<file path="src/rtl/dmd_scan_driver.sv">
// rtl/dmd_scan_driver.sv - dot-matrix scan driver: column frame buffer, 16-position window scan, optional scroll
module dmd_scan_driver #(
  parameter int COLUMNS       = 32,
  parameter int DWELL         = 8,
  parameter int SCROLL_FRAMES = 4
) (
  input  logic                       CLK,
  input  logic                       RESET,
  input  logic                       wr_en,
  input  logic [$clog2(COLUMNS)-1:0] wr_addr,
  input  logic [15:0]                wr_data,
  input  logic                       enable,
  input  logic                       scroll_en,
  output logic [3:0]                 column_seg,
  output logic [15:0]                out_column,
  output logic                       COLUMN_CLK,
  output logic                       OUT_CLR,
  output logic [$clog2(COLUMNS)-1:0] base,
  output logic                       frame_done
);

  localparam int AW  = $clog2(COLUMNS);
  localparam int DCW = (DWELL > 1) ? $clog2(DWELL) : 1;
  localparam int FCW = $clog2(SCROLL_FRAMES + 1);

  typedef enum logic [1:0] {S_BLANK, S_LATCH, S_STROBE, S_DWELL} state_t;

  state_t           state, state_nxt;
  logic [15:0]      mem [COLUMNS];
  logic [DCW-1:0]   dwell_cnt;
  logic [FCW-1:0]   frame_cnt;
  logic [AW-1:0]    rd_addr;
  logic             last_dwell;
  logic             frame_end;

  assign rd_addr    = base + AW'(column_seg);
  assign last_dwell = (state == S_DWELL) && (dwell_cnt == DCW'(DWELL - 1));
  assign frame_end  = last_dwell && (column_seg == 4'hF);

  always_ff @(posedge CLK or posedge RESET) begin
    if (RESET) state <= S_BLANK;
    else       state <= state_nxt;
  end

  always_comb begin
    state_nxt = state;
    case (state)
      S_BLANK:  if (enable) state_nxt = S_LATCH;
      S_LATCH:  state_nxt = S_STROBE;
      S_STROBE: state_nxt = S_DWELL;
      S_DWELL:  if (last_dwell) state_nxt = S_BLANK;
      default:  state_nxt = S_BLANK;
    endcase
  end

  always_comb begin
    OUT_CLR    = (state != S_DWELL);
    COLUMN_CLK = (state == S_STROBE);
  end

  // Reads happen at the same edge as writes, so a colliding write is seen only next frame.
  always_ff @(posedge CLK or posedge RESET) begin
    if (RESET) begin
      for (int i = 0; i < COLUMNS; i++) mem[i] <= '0;
    end else if (wr_en) begin
      mem[wr_addr] <= wr_data;
    end
  end

  always_ff @(posedge CLK or posedge RESET) begin
    if (RESET) begin
      dwell_cnt  <= '0;
      column_seg <= '0;
      out_column <= '0;
      frame_done <= 1'b0;
    end else begin
      frame_done <= frame_end;
      if (state == S_DWELL) dwell_cnt <= last_dwell ? '0 : dwell_cnt + DCW'(1);
      else                  dwell_cnt <= '0;
      if (state == S_LATCH) out_column <= mem[rd_addr];
      if (last_dwell)       column_seg <= column_seg + 4'd1;
    end
  end

  // Window base moves only on a frame boundary; disabling scroll discards partial frame counts.
  always_ff @(posedge CLK or posedge RESET) begin
    if (RESET) begin
      frame_cnt <= '0;
      base      <= '0;
    end else if (!scroll_en) begin
      frame_cnt <= '0;
    end else if (frame_end) begin
      if (frame_cnt == FCW'(SCROLL_FRAMES - 1)) begin
        frame_cnt <= '0;
        base      <= base + AW'(1);
      end else begin
        frame_cnt <= frame_cnt + FCW'(1);
      end
    end
  end

endmodule

</file>
<file path="config.mk">
export PLATFORM = asap7
export DESIGN_NAME = dmd_scan_driver
export DESIGN_NICKNAME = d
export VERILOG_FILES = /design/src/rtl/dmd_scan_driver.sv
export SDC_FILE = /design/constraint.sdc
export NUM_CORES = 1
export LEC_CHECK = 0
export ABC_AREA = 1
export ABC_CLOCK_PERIOD_IN_PS = 1320
export BUFFER_PORTS_ARGS = -buffer_cell BUFx2_ASAP7_75t_R
export CAP_MARGIN = 20
export CORE_MARGIN = 2.5
export CORE_UTILIZATION = 35
export CORNER = BC
export DETAILED_ROUTE_END_ITERATION = 10
export PLACE_DENSITY = 0.58
export REMOVE_ABC_BUFFERS = 1
export SKIP_CTS_REPAIR_TIMING = 1
export SYNTH_ARGS = -nofsm -noshare
export SYNTH_HDL_FRONTEND = slang
export SYNTH_SLANG_ARGS = --single-unit
</file>
<file path="constraint.sdc">
# times in ps, capacitances in fF
create_clock -name CLK -period 1320 [get_ports CLK]
set_clock_uncertainty 20 [all_clocks]
set_input_delay 264 -clock CLK [delete_from_list [all_inputs] [get_ports CLK]]
set_output_delay 264 -clock CLK [all_outputs]
set_load 0.5 [all_outputs]
</file>
<file path="asap7_excerpts/config.mk">
# Some lines of asap7/config.mk
# A value set with ?= is a default, which the design's own settings replace.
export DONT_USE_CELLS          = *x1p*_ASAP7* *xp*_ASAP7*
export DONT_USE_CELLS          += SDF* ICG*
export IO_PLACER_H             ?= M4
export IO_PLACER_V             ?= M5
export MIN_ROUTING_LAYER       ?= M2
export MIN_CLK_ROUTING_LAYER   ?= M4
export MAX_ROUTING_LAYER       ?= M7
</file>
<file path="asap7_excerpts/tech.lef">
# Some lines of asap7/lef/asap7_tech_1x_201209.lef
LAYER M1
  TYPE ROUTING ;
  DIRECTION VERTICAL ;
  PITCH 0.036 ;
  WIDTH 0.018 ;
END M1
LAYER M2
  TYPE ROUTING ;
  DIRECTION HORIZONTAL ;
  WIDTH 0.018 ;
  PITCH 0.045 0.036 ;
END M2
LAYER M3
  TYPE ROUTING ;
  DIRECTION VERTICAL ;
  PITCH 0.036 ;
  WIDTH 0.018 ;
END M3
LAYER M4
  TYPE ROUTING ;
  DIRECTION HORIZONTAL ;
  PITCH 0.048 ;
  WIDTH 0.024 ;
END M4
LAYER M5
  TYPE ROUTING ;
  DIRECTION VERTICAL ;
  PITCH 0.048 ;
  WIDTH 0.024 ;
END M5
LAYER M6
  TYPE ROUTING ;
  DIRECTION HORIZONTAL ;
  PITCH 0.064 ;
  WIDTH 0.032 ;
END M6
LAYER M7
  TYPE ROUTING ;
  DIRECTION VERTICAL ;
  PITCH 0.064 ;
  WIDTH 0.032 ;
  TYPE ROUTING ;
  DIRECTION VERTICAL ;
END M7
# Some lines of asap7/lef/asap7sc7p5t_28_R_1x_220121a.lef
SITE asap7sc7p5t
  CLASS CORE ;
  SIZE 0.054 BY 0.270 ;
END asap7sc7p5t
</file>
<file path="asap7_excerpts/setRC.tcl">
# Some lines of asap7/setRC.tcl
# Resistance in kohm and capacitance in fF, per um of wire. Final timing uses extracted values instead.
set_layer_rc -layer M2 -resistance 4.62311E-02 -capacitance 1.84542E-01
set_layer_rc -layer M3 -resistance 3.63251E-02 -capacitance 1.53955E-01
set_layer_rc -layer M4 -resistance 2.03083E-02 -capacitance 1.89434E-01
set_layer_rc -layer M5 -resistance 1.93005E-02 -capacitance 1.71593E-01
set_layer_rc -layer M6 -resistance 1.18619E-02 -capacitance 1.76146E-01
set_layer_rc -layer M7 -resistance 1.25311E-02 -capacitance 1.47030E-01
set_wire_rc -signal -resistance 3.23151E-02 -capacitance 1.73323E-01
set_wire_rc -clock -resistance 5.13971E-02 -capacitance 1.44549E-01
</file>
<file path="asap7_excerpts/cells.lib">
/* Parts of the Liberty data used for synthesis and timing (excerpt, values as in the source). It
   holds, for a selection of cell families, the type with the most instances after synthesis of run
   1. Some cells of the worst setup path after layout of run 1 are included. Some of that path's
   arcs have their delay table, with only the index points near the path's slews and loads. Further
   tables are examples, with their first few index points only. Units and nominal conditions, the
   same in each file, are given once. Other cells, attributes and tables are omitted. */
/* asap7/lib/NLDM/asap7sc7p5t_INVBUF_RVT_FF_nldm_220122.lib.gz */
library (asap7sc7p5t_INVBUF_RVT_FF_nldm_211120) {
  delay_model : table_lookup;
  capacitive_load_unit (1,ff);
  leakage_power_unit : "1pW";
  time_unit : "1ps";
  voltage_unit : "1V";
  nom_temperature : 0;
  nom_voltage : 0.77;
  operating_conditions (PVT_0P77V_0C) {
    process : 1;
    temperature : 0;
    voltage : 0.77;
  }
  lu_table_template (delay_template_7x7_x1) {
    variable_1 : input_net_transition;
    variable_2 : total_output_net_capacitance;
  }
  cell (BUFx2_ASAP7_75t_R) {
    area : 0.0729;
    pin (Y) {
      direction : output;
      function : "A";
      timing () {
        related_pin : "A";
        timing_sense : positive_unate;
        timing_type : combinational;
        cell_rise (delay_template_7x7_x1) {
          index_1 ("20, 40, 80");
          index_2 ("1.44, 2.88, 5.76");
          values ( \
            "17.1077, 19.4002, 23.4934", \
            "20.8177, 23.184, 27.2907", \
            "25.6039, 28.1015, 32.3042" \
          );
        }
      }
    }
    pin (A) {
      direction : input;
      capacitance : 0.577042;
    }
  }
  cell (INVx2_ASAP7_75t_R) {
    area : 0.05832;
    pin (Y) {
      direction : output;
      function : "!A";
      timing () {
        related_pin : "A";
        timing_sense : negative_unate;
        timing_type : combinational;
        cell_rise (delay_template_7x7_x1) {
          index_1 ("40, 80");
          index_2 ("1.44, 2.88");
          values ( \
            "10.978, 14.9511", \
            "14.7425, 20.1642" \
          );
        }
      }
    }
    pin (A) {
      direction : input;
      capacitance : 1.32045;
    }
  }
}
/* asap7/lib/NLDM/asap7sc7p5t_OA_RVT_FF_nldm_211120.lib.gz */
library (asap7sc7p5t_OA_RVT_FF_nldm_211120) {
  cell (OA21x2_ASAP7_75t_R) {
    area : 0.10206;
    leakage_power () {
      value : 118.393;
    }
    pin (Y) {
      direction : output;
      function : "(A1 * B) + (A2 * B)";
    }
    pin (A1) {
      direction : input;
      capacitance : 0.618357;
    }
    pin (A2) {
      direction : input;
      capacitance : 0.64849;
    }
    pin (B) {
      direction : input;
      capacitance : 0.636321;
    }
  }
}
/* asap7/lib/NLDM/asap7sc7p5t_SIMPLE_RVT_FF_nldm_211120.lib.gz */
library (asap7sc7p5t_SIMPLE_RVT_FF_nldm_250407) {
  lu_table_template (delay_template_7x7) {
    variable_1 : input_net_transition;
    variable_2 : total_output_net_capacitance;
  }
  power_lut_template (power_template_7x7) {
    variable_1 : input_transition_time;
    variable_2 : total_output_net_capacitance;
  }
  cell (NAND2x1_ASAP7_75t_R) {
    area : 0.08748;
    cell_leakage_power : 73.0228;
    leakage_power () {
      value : 73.0228;
    }
    pin (Y) {
      direction : output;
      function : "(!A) + (!B)";
      internal_power () {
        related_pin : "B";
        rise_power (power_template_7x7) {
          index_1 ("5, 10");
          index_2 ("0.72, 1.44, 2.88");
          values ( \
            "0.258992, 0.283162, 0.305277", \
            "0.236216, 0.257186, 0.281577" \
          );
        }
      }
    }
    pin (A) {
      direction : input;
      capacitance : 1.07898;
    }
    pin (B) {
      direction : input;
      capacitance : 1.08055;
    }
  }
  cell (NOR2x1_ASAP7_75t_R) {
    area : 0.08748;
    pin (Y) {
      direction : output;
      function : "(!A * !B)";
      timing () {
        related_pin : "A";
        timing_sense : negative_unate;
        timing_type : combinational;
        cell_fall (delay_template_7x7) {
          index_1 ("160, 320");
          index_2 ("2.88, 5.76");
          values ( \
            "37.3514, 51.4132", \
            "49.5851, 67.7862" \
          );
        }
      }
    }
    pin (A) {
      direction : input;
      capacitance : 1.08944;
    }
    pin (B) {
      direction : input;
      capacitance : 1.10419;
    }
  }
}
/* asap7/lib/NLDM/asap7sc7p5t_SEQ_RVT_FF_nldm_220123.lib */
library (asap7sc7p5t_SEQ_RVT_FF_nldm_220123) {
  lu_table_template (delay_template_7x7) {
    variable_1 : input_net_transition;
    variable_2 : total_output_net_capacitance;
  }
  power_lut_template (passive_power_template_7x1) {
    variable_1 : input_transition_time;
  }
  cell (DFFASRHQNx1_ASAP7_75t_R) {
    area : 0.37908;
    leakage_power () {
      value : 190.671;
    }
    pin (QN) {
      direction : output;
      function : "IQN";
      timing () {
        related_pin : "CLK";
        timing_sense : non_unate;
        timing_type : rising_edge;
        cell_rise (delay_template_7x7) {
          index_1 ("10, 20");
          index_2 ("23.04, 46.08");
          values ( \
            "104.727, 165.441", \
            "107.432, 168.159" \
          );
        }
      }
    }
    pin (CLK) {
      direction : input;
      capacitance : 0.503152;
      internal_power () {
        when : "(!D * !RESETN * !SETN * !QN)";
        rise_power (passive_power_template_7x1) {
          index_1 ("5, 10");
          values ( \
            "0.3345, 0.32966" \
          );
        }
      }
    }
    pin (D) {
      direction : input;
      capacitance : 0.623429;
    }
    pin (RESETN) {
      direction : input;
      capacitance : 0.802909;
    }
    pin (SETN) {
      direction : input;
      capacitance : 1.16446;
    }
    ff (IQN,IQNN) {
      clear : "!SETN";
      clocked_on : "CLK";
      next_state : "!D";
      preset : "!RESETN";
    }
  }
}
</file>
* Yosys cells after proc, flatten, opt, wreduce, memory -nomap -nowiden
Index checks and enable logic that the tools add are counted.
Word-level totals: register bits 546, input port bits 26, output and inout bits 28, word-level logic and storage cells 79
Cells by class: add/sub/neg operators 5, $lt $le $gt $ge 3, eq/ne operators 10, mux-type cells 14, bitwise gates (word level) 2, reductions and logical operators 6
Operators with widths (number):
- bitwise mux 512 bit | 1
- binary-select mux 16 bit (select 5 bit) | 1
- demux 16 bit (select 5 bit) | 1
- 2-to-1 mux 16 bit | 3
- 2-to-1 mux 3 bit | 5
- greater-or-equal comparator 6 bit (second input constant) | 2
- NOT 5 -> 6 bit | 2
- case mux 2 bit (4 select lines) | 1
- adder 3 x 1 -> 3 bit (second input constant) | 2
- < comparator 6 x 1 -> 1 bit (second input constant) | 1
- != test 2 bit (second input constant) | 3
- adder 5 x 1 -> 5 bit (second input constant) | 1
- adder 5 x 4 -> 5 bit | 1
- adder 4 x 1 -> 4 bit (second input constant) | 1
- == test 2 bit (second input constant) | 2
- == test 4 bit (second input constant) | 1
- 2-to-1 mux 2 bit | 2
- == test 3 x 2 -> 1 bit (second input constant) | 1
- == test 3 bit (second input constant) | 1
- logical AND 1 bit | 3
- AND reduction 3 bit | 1
- == test 2 x 1 -> 1 bit (second input constant) | 1
- logical NOT 2 bit | 1
- != test 2 x 1 -> 1 bit (second input constant) | 1
- AND reduction 2 bit | 1

* Logic depth before layout (Yosys ltp)
Gate-level depths: netlist of run 1.
depth after elaboration 6, mapped depth 14, gate-level depth less buffers 10

* Least setup slack after synthesis of run 1
Ideal clock, no wire load.
kind input to register, start in wr_addr[1], end reg mem[116] in the netlist's numbering, setup time 14.7 ps, arrival 386.9 ps, required time 1285.3 ps, setup slack 898.4 ps, stages 7, path buffers 2, cell sequence INVx1 -> AND3x1 -> BUFx2 -> NAND2x1 -> BUFx2 -> NAND2x1 -> OA21x2
Between the ends: cells in the longest elaborated chain, start to end 6, elaborated cells on any way between the ends 7, classes of those cells order compare (2); mux (3); bitwise (1); reduce/logical (1)
Ends and longest elaborated chain:
- start, declared | RTL line 10 | input logic [$clog2(COLUMNS)-1:0] wr_addr,
- NOT 5 -> 6 bit (not written as such) (*) | RTL line 66 | mem[wr_addr] <= wr_data;
- greater-or-equal comparator 6 bit (not written as such) or < comparator 6 x 1 -> 1 bit (tied branches) | RTL line 66
- logical AND 1 bit (not written as such) | RTL line 66
- 2-to-1 mux 16 bit (not written as such) | RTL line 66
- demux 16 bit (select 5 bit) (*) | RTL line 66
- bitwise mux 512 bit (*) | RTL line 66
- end signal, assigned by index | RTL line 66
- end, declared | RTL line 29 | logic [15:0] mem [COLUMNS];
Mark *: on every way between the ends. The rest lies on a longest branch, timed or not. A chain may end at the register's enable or synchronous reset.

* Final worst setup path of run 1
start reg state[1], end out OUT_CLR
Between the ends: cells in the longest elaborated chain, start to end 1
Ends and longest elaborated chain:
- start, declared | RTL line 28 | state_t state, state_nxt;
- start signal, assigned | RTL line 42 | else state <= state_nxt;
- != test 2 bit | RTL line 57 | OUT_CLR = (state != S_DWELL);
- end, declared | RTL line 17 | output logic OUT_CLR,
No other way between the ends.

* The excerpt's cells in the synthesized netlist of run 1
Instances and area:
- DFFASRHQNx1 | number 546, area 206.978 um^2
- NAND2x1 | number 511, area 44.702 um^2
- OA21x2 | number 376, area 38.375 um^2
- NOR2x1 | number 370, area 32.368 um^2
- BUFx2 | number 202, area 14.726 um^2
- INVx2 | number 2, area 0.117 um^2
- other types (23) | number 1068, area 101.010 um^2
- total | number 3075, area 438.275 um^2

* Cell delays on the worst setup path of the routed design of run 1
With extracted wires. A load is pins plus wire; the timer also models wire resistance, so a delay can differ from the table's value at that load.
Launch: kind register to output, launch clock arrival 79.5 ps
Arc by arc:
- DFFASRHQNx1 | timing arc CLK->QN, edge in and out rise->rise, wire delay to the input 0.0 ps, input transition 15.8 ps, load capacitance 24.22 fF, cell delay 102.8 ps
- NOR2x1 | timing arc A->Y, edge in and out rise->fall, wire delay to the input 1.8 ps, input transition 162.6 ps, load capacitance 4.13 fF, cell delay 43.5 ps
- INVx2 | timing arc A->Y, edge in and out fall->rise, wire delay to the input 0.4 ps, input transition 54.6 ps, load capacitance 2.72 fF, cell delay 16.3 ps
- BUFx2 | timing arc A->Y, edge in and out rise->rise, wire delay to the input 0.1 ps, input transition 20.0 ps, load capacitance 0.76 fF, cell delay 16.0 ps
At the end point: arrival 260.4 ps, required time 1036.0 ps, setup slack 775.6 ps

==> results of run 1 <==
==> worst paths after layout <==
| check | start | endpoint | cells after the start |
|---|---|---|---|
| setup / recovery | state[1] | OUT_CLR | 3 |
| hold / removal | frame_cnt[2] | frame_cnt[2] | 1 |
| setup reg to reg | column_seg[0] | out_column[15] | 9 |
| max in group asynchronous | RESET | mem[460] | 4 |
| min in group asynchronous | RESET | mem[155] | 2 |
| hold reg to reg | frame_cnt[2] | frame_cnt[2] | 1 |
==> routing by layer <==
metal  vias up  wire, µm
M1       10240         -
M2       17360      4444
M3        1384      4890
M4          70       787
M5           0       144
M6           0         0
M7           -         0
==> cells in the final DEF, fill, tap and decap left out, types with 2 or more instances in the layout <==
cell type and n:
BUFx3_ASAP7_75t_R 36, BUFx12_ASAP7_75t_R 2, AOI21x1_ASAP7_75t_R 131, AND3x1_ASAP7_75t_R 28, OA21x2_ASAP7_75t_R 376, OAI22x1_ASAP7_75t_R 36, NOR2x2_ASAP7_75t_R 2, BUFx16f_ASAP7_75t_R 27
INVx4_ASAP7_75t_R 3, AND2x2_ASAP7_75t_R 19, OAI21x1_ASAP7_75t_R 189, NAND2x1_ASAP7_75t_R 511, INVx3_ASAP7_75t_R 10, BUFx2_ASAP7_75t_R 54, INVx1_ASAP7_75t_R 226, DFFASRHQNx1_ASAP7_75t_R 546
BUFx12f_ASAP7_75t_R 2, NOR2x1_ASAP7_75t_R 370, TIEHIx1_ASAP7_75t_R 546, AOI211x1_ASAP7_75t_R 41, BUFx6f_ASAP7_75t_R 8, INVx5_ASAP7_75t_R 5, AO21x1_ASAP7_75t_R 315, INVx2_ASAP7_75t_R 2
XOR2x2_ASAP7_75t_R 14, BUFx8_ASAP7_75t_R 9
==> power by group through the flow <==
stage	sequential, mW	combinational (mW)	clock (mW)
after floorplan	0.846	1.61	0
after global placement	0.826	1.34	0
after detailed placement	0.825	1.34	0
after CTS	0.813	1.35	0.468
after global routing	0.818	1.42	0.485
final	0.813	1.36	0.461
==> per-stage QoR <==
| stage | setup WS (ps) | cell area, µm² |
|---|---|---|
| after global routing | 765.7 | 471.6 |
| after floorplan | -1498 | 441.3 |
| after detailed placement | 799.3 | 459.3 |
| after CTS | 773.9 | 471.1 |
| final | 775.6 | 471.6 |
| after global placement | 782.1 | 459.0 |
==> registers in the layout, summed over array words and instances, names as in the netlist <==
name	count
out_column	16
frame_done	1
base	5
state	2
frame_cnt	3
mem	512
dwell_cnt	3
column_seg	4
==> final cells by class <==
cell class	instances	share of cell area
Sequential cell	546	0.4389
Multi-Input combinational cell	2038	0.4246
Tie cell	546	0.05064
Clock buffer	38	0.02217
Inverter	231	0.02170
Tap cell	326	0.02016
Timing Repair Buffer	100	0.01914
Clock inverter	15	0.002690
==> logic make-up (layout without fill, tap and decap cells) <==
| group | after synthesis | after routing | synth area share |
|---|---|---|---|
| compound gates | 1089 | 1089 | 0.2643 |
| buf+inv | 490 | 384 | 0.07076 |
| fa+ha+maj | 1 | 1 | 0.0004657 |
| other cells | 1 | 546 | 0.00009980 |
| flops | 546 | 546 | 0.4723 |
| simple gates | 933 | 933 | 0.1867 |
| xor+xnor | 15 | 15 | 0.005489 |
==> critical path, delay by kind of cell (launching register included) <==
kind,cells,cell delay [ps]
simple gates,1,43
flops,1,103
buf+inv,2,32
==> flow_metrics.py, run 1 <==
metrics = {
    "cts": {
        "clock-root-buffer": "BUFx8_ASAP7_75t_R",
        "clkSinkCount": 546,
        "clkTransAtPathRegs_ps": 16,
        "cts.htree.levels": 1,
        "cts_made_buffers": 29,
        "insertion_delay_ps": 82,
        "ctsLongestPathBuffers": 3,
        "cts_tree": "done",
    },
    "pwr": {
        "fraction_of_power_consumed_by_combinational_cells": 0.517,
        "power.sequential.fraction": 0.308,
        "power_density_mw_per_mm2": 5588,
        "totalPowerFinal_mw": 2.635,
        "power.leakage_nw": 218.8,
        "p_sw_mw": 1.124,
        "p_int_mw": 1.511,
        "share_of_total_power_in_the_clock_network": 0.175,
        "vdd_ir_drop_max_mv": 2.298,
        "sw_frac_of_total": 0.4267,
    },
    "synthesis": {
        "async_flop_share": 1.000,
        "total_of_flip_flops_plus_latches_after_synthesis": 546,
        "leading_post_synthesis_cells_by_instance_count": "DFFASRHQNx1_ASAP7_75t_R, NAND2x1_ASAP7_75t_R, OA21x2_ASAP7_75t_R",
        "synth_ff_type": "DFFASRHQNx1_ASAP7_75t_R",
        "synthDistinctLibCells": 29,
        "synth.yosys.warnings": 1,
        "synth_largest_area_cell": "DFFASRHQNx1_ASAP7_75t_R",
        "post_synth.cell_area_avg_um2": 0.1425,
        "synthesized_netlist_cell_count": 3075,
        "synthesis.area_um2": 438.3,
        "synth.top_cell.area_share": 0.4723,
        "post-synth-top-count-cell": "DFFASRHQNx1_ASAP7_75t_R",
        "seq_total_area_yosys": 0.4723,
        "synthTopCellsByArea": "DFFASRHQNx1_ASAP7_75t_R, NAND2x1_ASAP7_75t_R, OA21x2_ASAP7_75t_R, NOR2x1_ASAP7_75t_R, AO21x1_ASAP7_75t_R",
    },
    "place": {
        "dp.cells": 3785,
        "gpl.final_weighted_congestion": 0.5461,
        "hpwl_um": 6091,
        "io_buffers": 53,
    },
    "die": {
        "fp.dieArea_mm2": 0.001631,
        "placement_rows": 130,
        "io-pin-count": 54,
        "dieHeight_um": 40.39,
        "starting_density_of_the_core": 0.3536,
        "die_w_um": 40.39,
        "core_area_mm2": 0.001240,
    },
    "global_routing": {
        "top_usage_layer": "M2",
        "via_count_of_the_first_global_routing_pass": 24820,
        "wire_length_of_the_first_global_routing_pass_um": 15210,
        "grt_util_m3": 0.1469,
        "grt_max_degree": 119,
        "grt_use_m4": 0.01141,
        "global_route.usage.m2": 0.1934,
        "gr_ovfl_total": 0,
        "global_route_usage_sum": 0.07390,
    },
    "run_status": {
        "outcome": "finished with violations",
        "failing_checks": "slew limit",
    },
    "timing": {
        "holdWs_ps": 16.93,
        "rsz_0062_raised_after_global_routing": "no",
        "max-slew-margin-rel": -0.1820,
        "setup_tns_ps": 0,
        "final_hold_viol_count": 0,
        "worst_slew_pin_slew_ps": 378.2,
        "final.period_utilization": 0.4124,
        "fin_crit_ps": 544.4,
        "count_of_endpoints_failing_setup_in_the_final_report": 0,
        "maxClockFrequency_ghz": 1.837,
        "slew_violations": 71,
    },
    "finish": {
        "final_layout_size_suffix_gt1_frac": 0.1628,
        "n_fill_cell": 5960,
        "fin_nets": 3519,
        "syn_to_final_growth_pct": 7.601,
        "total_area_of_multi_input_combinational_cells_um2": 200.2,
        "fin_cells": 3840,
        "final_core_util": 0.3804,
        "n_antenna_cell": 0,
        "reg_area_um2": 207.0,
    },
    "setup_path": {
        "setup_slack_of_the_worst_register_to_register_path_ps": 791,
        "worst_ep_required_time_ps": 1036,
        "worstSetupStartpointType": "register",
        "worstPathArrival_ps": 260,
        "path_class": "reg2out",
        "setup.worst_path.end_class": "output port",
        "worst_path_largest_cell_delay_ps": 103,
        "critical_path.cell_chain": "NOR2x1, INVx2, BUFx2",
        "crit_path_max_fanout": 20,
        "critical_path.slowest_cell": "DFFASRHQNx1_ASAP7_75t_R",
    },
    "route": {
        "route.detailed.vias_per_inst": 7.564,
        "drt_pass1_iterations": 4,
        "detailed_route_via_count": 29050,
        "initialDrtViolationCount": 567,
        "post_drt_wl_per_cell_um": 2.673,
        "drc_markers": 0,
        "ant_nets": 0,
        "routed_wl_um": 10270,
    },
    "job": {
        "maxCapViolCount": 0,
    },
    "hold_path": {
        "holdCritPathClass": "reg2reg",
    },
}
Power figures use the tool's default switching activity.
==> inputs of run 2 (changes only) <==
--- a/config.mk
+++ b/config.mk
@@ -6,7 +6,7 @@
 export NUM_CORES = 1
 export LEC_CHECK = 0
 export ABC_AREA = 1
-export ABC_CLOCK_PERIOD_IN_PS = 1320
+export ABC_CLOCK_PERIOD_IN_PS = 490
 export BUFFER_PORTS_ARGS = -buffer_cell BUFx2_ASAP7_75t_R
 export CAP_MARGIN = 20
 export CORE_MARGIN = 2.5
==> constraint.sdc (replaced) <==
# times in ps, capacitances in fF
create_clock -name CLK -period 490 [get_ports CLK]
set_clock_uncertainty 20 [all_clocks]
set_input_delay 98 -clock CLK [delete_from_list [all_inputs] [get_ports CLK]]
set_output_delay 98 -clock CLK [all_outputs]
set_load 0.5 [all_outputs]
==> flow_metrics.py, run 2 (synthesis gave the netlist of run 1 again) <==
metrics = {
    "cts": {
        "insertion_delay_ps": 83,
        "clock-root-buffer": "BUFx8_ASAP7_75t_R",
        "cts_tree": "done",
        "ctsLongestPathBuffers": 3,
        "clkTransAtPathRegs_ps": 15,
        "cts_made_buffers": 29,
        "clkSinkCount": 546,
        "cts.htree.levels": 1,
    },
    "global_routing": {
        "wire_length_of_the_first_global_routing_pass_um": 15930,
        "global_route.usage.m2": 0.2059,
        "grt_use_m4": 0.01235,
        "grt_util_m3": 0.1551,
        "gr_ovfl_total": 0,
        "global_route_usage_sum": 0.07809,
        "via_count_of_the_first_global_routing_pass": 25220,
        "grt_max_degree": 62,
        "top_usage_layer": "M2",
    },
    "finish": {
        "final_layout_size_suffix_gt1_frac": 0.1734,
        "syn_to_final_growth_pct": 8.589,
        "top_regs": "mem (512), out_column (16), base (5)",
        "final_cell_mix": "DFFASRHQNx1_ASAP7_75t_R, TIEHIx1_ASAP7_75t_R, NAND2x1_ASAP7_75t_R",
        "n_antenna_cell": 0,
        "largest-register": "mem",
        "largest_reg_flops": 512,
        "fin_cells": 3885,
        "fin_nets": 3566,
    },
    "route": {
        "wirelength_m2_um": 4652,
        "initialDrtViolationCount": 694,
        "drc_markers": 0,
        "route.detailed.vias_per_inst": 7.620,
        "post_drt_wl_per_cell_um": 2.780,
        "wl_m4_um": 896,
        "detailed_route_via_count": 29600,
        "routed_wl_um": 10800,
        "wl_m3_um": 5136,
        "drt_pass1_iterations": 4,
        "ant_nets": 0,
    },
    "die": {
        "core_area_mm2": 0.001240,
        "starting_density_of_the_core": 0.3536,
        "placement_rows": 130,
        "die_w_um": 40.39,
        "dieHeight_um": 40.39,
        "io-pin-count": 54,
        "fp.dieArea_mm2": 0.001631,
    },
    "pwr": {
        "power_density_mw_per_mm2": 14720,
        "power.leakage_nw": 223.8,
        "vdd_ir_drop_max_mv": 6.241,
    },
    "timing": {
        "final.period_utilization": 0.8342,
        "fin_crit_ps": 408.8,
        "slew_violations": 0,
        "max-slew-margin-rel": 0.2156,
        "holdWs_ps": 8.979,
        "maxClockFrequency_ghz": 2.446,
        "rsz_0062_raised_after_global_routing": "no",
        "worst_slew_pin_slew_ps": 251.0,
        "count_of_endpoints_failing_setup_in_the_final_report": 0,
        "final_hold_viol_count": 0,
    },
    "place": {
        "gpl.final_weighted_congestion": 0.5621,
        "dp.cells": 3834,
        "hpwl_um": 6808,
        "io_buffers": 53,
    },
    "setup_path": {
        "critical_path.reg2reg.startpoint": "base[1]",
        "worstPathArrival_ps": 452,
        "setup_slack_of_the_worst_register_to_register_path_ps": 81,
        "path_class": "reg2reg",
        "reg2regPathDepth": 12,
        "r2r_end": "out_column[0]",
        "worst_ep_required_time_ps": 533,
        "worstSetupStartpointType": "register",
        "crit_path_max_fanout": 34,
        "setup.worst_path.end_class": "register",
    },
    "hold_path": {
        "holdCritPathClass": "in2async",
    },
    "job": {
        "maxCapViolCount": 0,
    },
    "run_status": {
        "outcome": "complete, no violations",
    },
}
run 2: cell type report:
type	count	area [µm²]
multi-input cells	2038	200.2
fillers	6035	763.7
tie cells	546	23.88
well taps	326	9.506
inverters	231	10.24
repair buffers	147	13.49
clock buffers	45	11.02
flip-flops and latches	546	207.0
clock inverters	6	0.5686
run 2: metal layers:
layer  up-vias  part of all wire
M7           -                 0
M3        1532              0.48
M6           0                 0
M4          80             0.083
M5           0             0.011
M2       17660              0.43
M1       10330                 -
run 2: worst max-delay path by stage:
stage               depth (start not counted)  slack (ps)       endpoint    start
floorplan                                  10       -2328  out_column[0]  base[0]
global placement                           12         102  out_column[0]  base[1]
detailed placement                         12          98  out_column[0]  base[1]
CTS                                        11          90  out_column[4]  base[1]
global route                               11          65  out_column[4]  base[1]
finish                                     12          81  out_column[0]  base[1]
run 2: critical path, cell delays in order (launching register included):
cell and delay, ps:
DFFASRHQNx1_ASAP7_75t_R 61, INVx1_ASAP7_75t_R 23, FAx1_ASAP7_75t_R 32, BUFx3_ASAP7_75t_R 33
INVx3_ASAP7_75t_R 41, BUFx3_ASAP7_75t_R 49, AOI21x1_ASAP7_75t_R 19, NAND2x1_ASAP7_75t_R 13
NAND2x1_ASAP7_75t_R 11, OAI21x1_ASAP7_75t_R 8, OAI21x1_ASAP7_75t_R 13, OAI21x1_ASAP7_75t_R 13
OAI21x1_ASAP7_75t_R 12
run 2: power by group:
part / leakage (nW) / internal (mW) / switching (mW)
Clock: 11.2 / 0.636 / 0.605
Combinational: 147 / 1.42 / 2.15
Sequential: 65.8 / 1.94 / 0.250
run 2: metrics by stage:
stage            util  setup WS (ps)  TNS, ps  power [mW]  instance area (µm²)
2_1_floorplan       -          -2328  -408422       6.358                441.3
4_1_cts        0.3839          89.96        0       7.003                475.9
6_report       0.3839          81.23        0       7.005                475.9
3_5_place_dp   0.3746          97.60        0       5.774                464.3
3_3_place_gp   0.3746          101.7        0       5.769                464.3
5_1_grt        0.3839          65.30        0       7.245                475.9
==> inputs of run 3 (changes only) <==
--- a/config.mk
+++ b/config.mk
@@ -6,14 +6,14 @@
 export NUM_CORES = 1
 export LEC_CHECK = 0
 export ABC_AREA = 1
-export ABC_CLOCK_PERIOD_IN_PS = 490
+export ABC_CLOCK_PERIOD_IN_PS = 390
 export BUFFER_PORTS_ARGS = -buffer_cell BUFx2_ASAP7_75t_R
 export CAP_MARGIN = 20
 export CORE_MARGIN = 2.5
 export CORE_UTILIZATION = 35
 export CORNER = BC
 export DETAILED_ROUTE_END_ITERATION = 10
-export PLACE_DENSITY = 0.58
+export PLACE_DENSITY = 0.56
 export REMOVE_ABC_BUFFERS = 1
 export SKIP_CTS_REPAIR_TIMING = 1
 export SYNTH_ARGS = -nofsm -noshare
==> constraint.sdc (replaced) <==
# times in ps, capacitances in fF
create_clock -name CLK -period 390 [get_ports CLK]
set_clock_uncertainty 20 [all_clocks]
set_input_delay 78 -clock CLK [delete_from_list [all_inputs] [get_ports CLK]]
set_output_delay 78 -clock CLK [all_outputs]
set_load 0.5 [all_outputs]
==> flow_metrics.py, run 3 (synthesis gave the netlist of run 1 again) <==
metrics = {
    "die": {
        "dieHeight_um": 40.39,
        "io-pin-count": 54,
        "placement_rows": 130,
        "starting_density_of_the_core": 0.3536,
        "fp.dieArea_mm2": 0.001631,
        "core_area_mm2": 0.001240,
        "die_w_um": 40.39,
    },
    "route": {
        "wirelength_m2_um": 4681,
        "ant_nets": 0,
        "route.detailed.vias_per_inst": 7.476,
        "initialDrtViolationCount": 554,
        "detailed_route_via_count": 29600,
        "routed.top_layer": "M5",
        "drt_pass1_iterations": 4,
        "wl_m4_um": 820,
        "post_drt_wl_per_cell_um": 2.712,
        "drc_markers": 0,
        "routed_wl_um": 10740,
        "wl_m3_um": 5108,
    },
    "cts": {
        "cts_tree": "done",
        "clock-root-buffer": "BUFx8_ASAP7_75t_R",
        "cts.htree.levels": 1,
        "clkSinkCount": 546,
        "ctsLongestPathBuffers": 3,
        "clkTransAtPathRegs_ps": 22,
        "insertion_delay_ps": 85,
        "cts_made_buffers": 30,
    },
    "run_status": {
        "outcome": "complete, no violations",
    },
    "timing": {
        "count_of_endpoints_failing_setup_in_the_final_report": 0,
        "maxClockFrequency_ghz": 2.767,
        "holdWs_ps": 5.731,
        "fin_crit_ps": 361.4,
        "final.period_utilization": 0.9267,
        "max-slew-margin-rel": 0.1954,
        "rsz_0062_raised_after_global_routing": "no",
        "final_hold_viol_count": 0,
        "slew_violations": 0,
        "worst_slew_pin_slew_ps": 257.5,
        "fin_ws_ps": 28.58,
    },
    "hold_path": {
        "holdCritPathClass": "in2async",
    },
    "place": {
        "hpwl_um": 7218,
        "post_dp_cell_area_um2": 471.7,
        "detailedPlace.worstSlack_ps": 51.53,
        "io_buffers": 53,
        "gpl.final_weighted_congestion": 0.5527,
    },
    "setup_path": {
        "crit_path_max_fanout": 28,
        "worstPathArrival_ps": 404,
        "worstSetupStartpointType": "register",
        "path_class": "reg2reg",
        "setup.worst_path.end_class": "register",
        "worst_ep_required_time_ps": 432,
    },
    "finish": {
        "fin_nets": 3636,
        "final_layout_size_suffix_gt1_frac": 0.1902,
        "largest-register": "mem",
        "n_fill_cell": 6124,
        "final_area_um2": 485.3,
        "largest_reg_flops": 512,
        "top_regs": "mem (512), out_column (16), base (5)",
        "n_antenna_cell": 0,
        "final_cell_mix": "DFFASRHQNx1_ASAP7_75t_R, TIEHIx1_ASAP7_75t_R, NAND2x1_ASAP7_75t_R",
        "syn_to_final_growth_pct": 10.74,
    },
    "global_routing": {
        "gr_ovfl_total": 0,
        "grt_max_degree": 71,
        "via_count_of_the_first_global_routing_pass": 25610,
        "global_route_usage_sum": 0.07781,
        "wire_length_of_the_first_global_routing_pass_um": 15920,
    },
    "pwr": {
        "totalPowerFinal_mw": 9.016,
        "power.leakage_nw": 233.6,
        "vdd_ir_drop_max_mv": 8.095,
        "power_density_mw_per_mm2": 18580,
    },
    "job": {
        "maxCapViolCount": 0,
    },
}
-- run 3: cell type report --
type,instances,area (µm²),area share
repair buffers,216,21.05,0.04338
inverters,231,10.24,0.02109
multi-input cells,2038,200.2,0.4126
tie cells,546,23.88,0.04921
well taps,326,9.506,0.01959
clock inverters,13,1.356,0.002794
clock buffers,43,12.07,0.02487
flip-flops and latches,546,207.0,0.4265
-- run 3: routing by layer --
| layer | GRT usage | up-vias |
|---|---|---|
| M1 | - | 10470 |
| M2 | 0.2045 | 17640 |
| M3 | 0.1539 | 1395 |
| M4 | 0.01303 | 88 |
| M5 | 0.006866 | 0 |
| M6 | 0 | 0 |
| M7 | 0 | - |
-- run 3: worst paths after layout --
check	start	end	slack [ps]	depth (start not counted)
max	column_seg[0]	out_column[4]	29	11
min	RESET	mem[110]	6	3
max reg2reg	column_seg[0]	out_column[4]	29	11
min reg2reg	frame_cnt[2]	frame_cnt[2]	17	1
max in group asynchronous	RESET	mem[42]	174	5
min in group CLK	wr_data[9]	mem[249]	13	2
-- run 3: power breakdown --
group,switching (mW),internal (mW)
logic,2.76,1.81
registers,0.305,2.44
clock network,0.800,0.905
-- run 3: worst max-delay path, cell delays in order (launching register included) --
cell and delay [ps]:
DFFASRHQNx1_ASAP7_75t_R 63, NOR2x2_ASAP7_75t_R 16, FAx1_ASAP7_75t_R 46, BUFx3_ASAP7_75t_R 27, INVx3_ASAP7_75t_R 31, BUFx6f_ASAP7_75t_R 29
OA21x2_ASAP7_75t_R 22, AO21x1_ASAP7_75t_R 14, NOR2x1_ASAP7_75t_R 9, OAI21x1_ASAP7_75t_R 11, NOR2x1_ASAP7_75t_R 12, OAI21x1_ASAP7_75t_R 11
-- run 3: metrics by stage --
stage | setup TNS [ps] | util | instances
2_1_floorplan | -453702 | - | 3361
3_3_place_gp | 0 | 0.3805 | 3900
3_5_place_dp | 0 | 0.3805 | 3900
4_1_cts | 0 | 0.3913 | 3956
5_1_grt | 0 | 0.3915 | 3959
6_report | 0 | 0.3915 | 3959
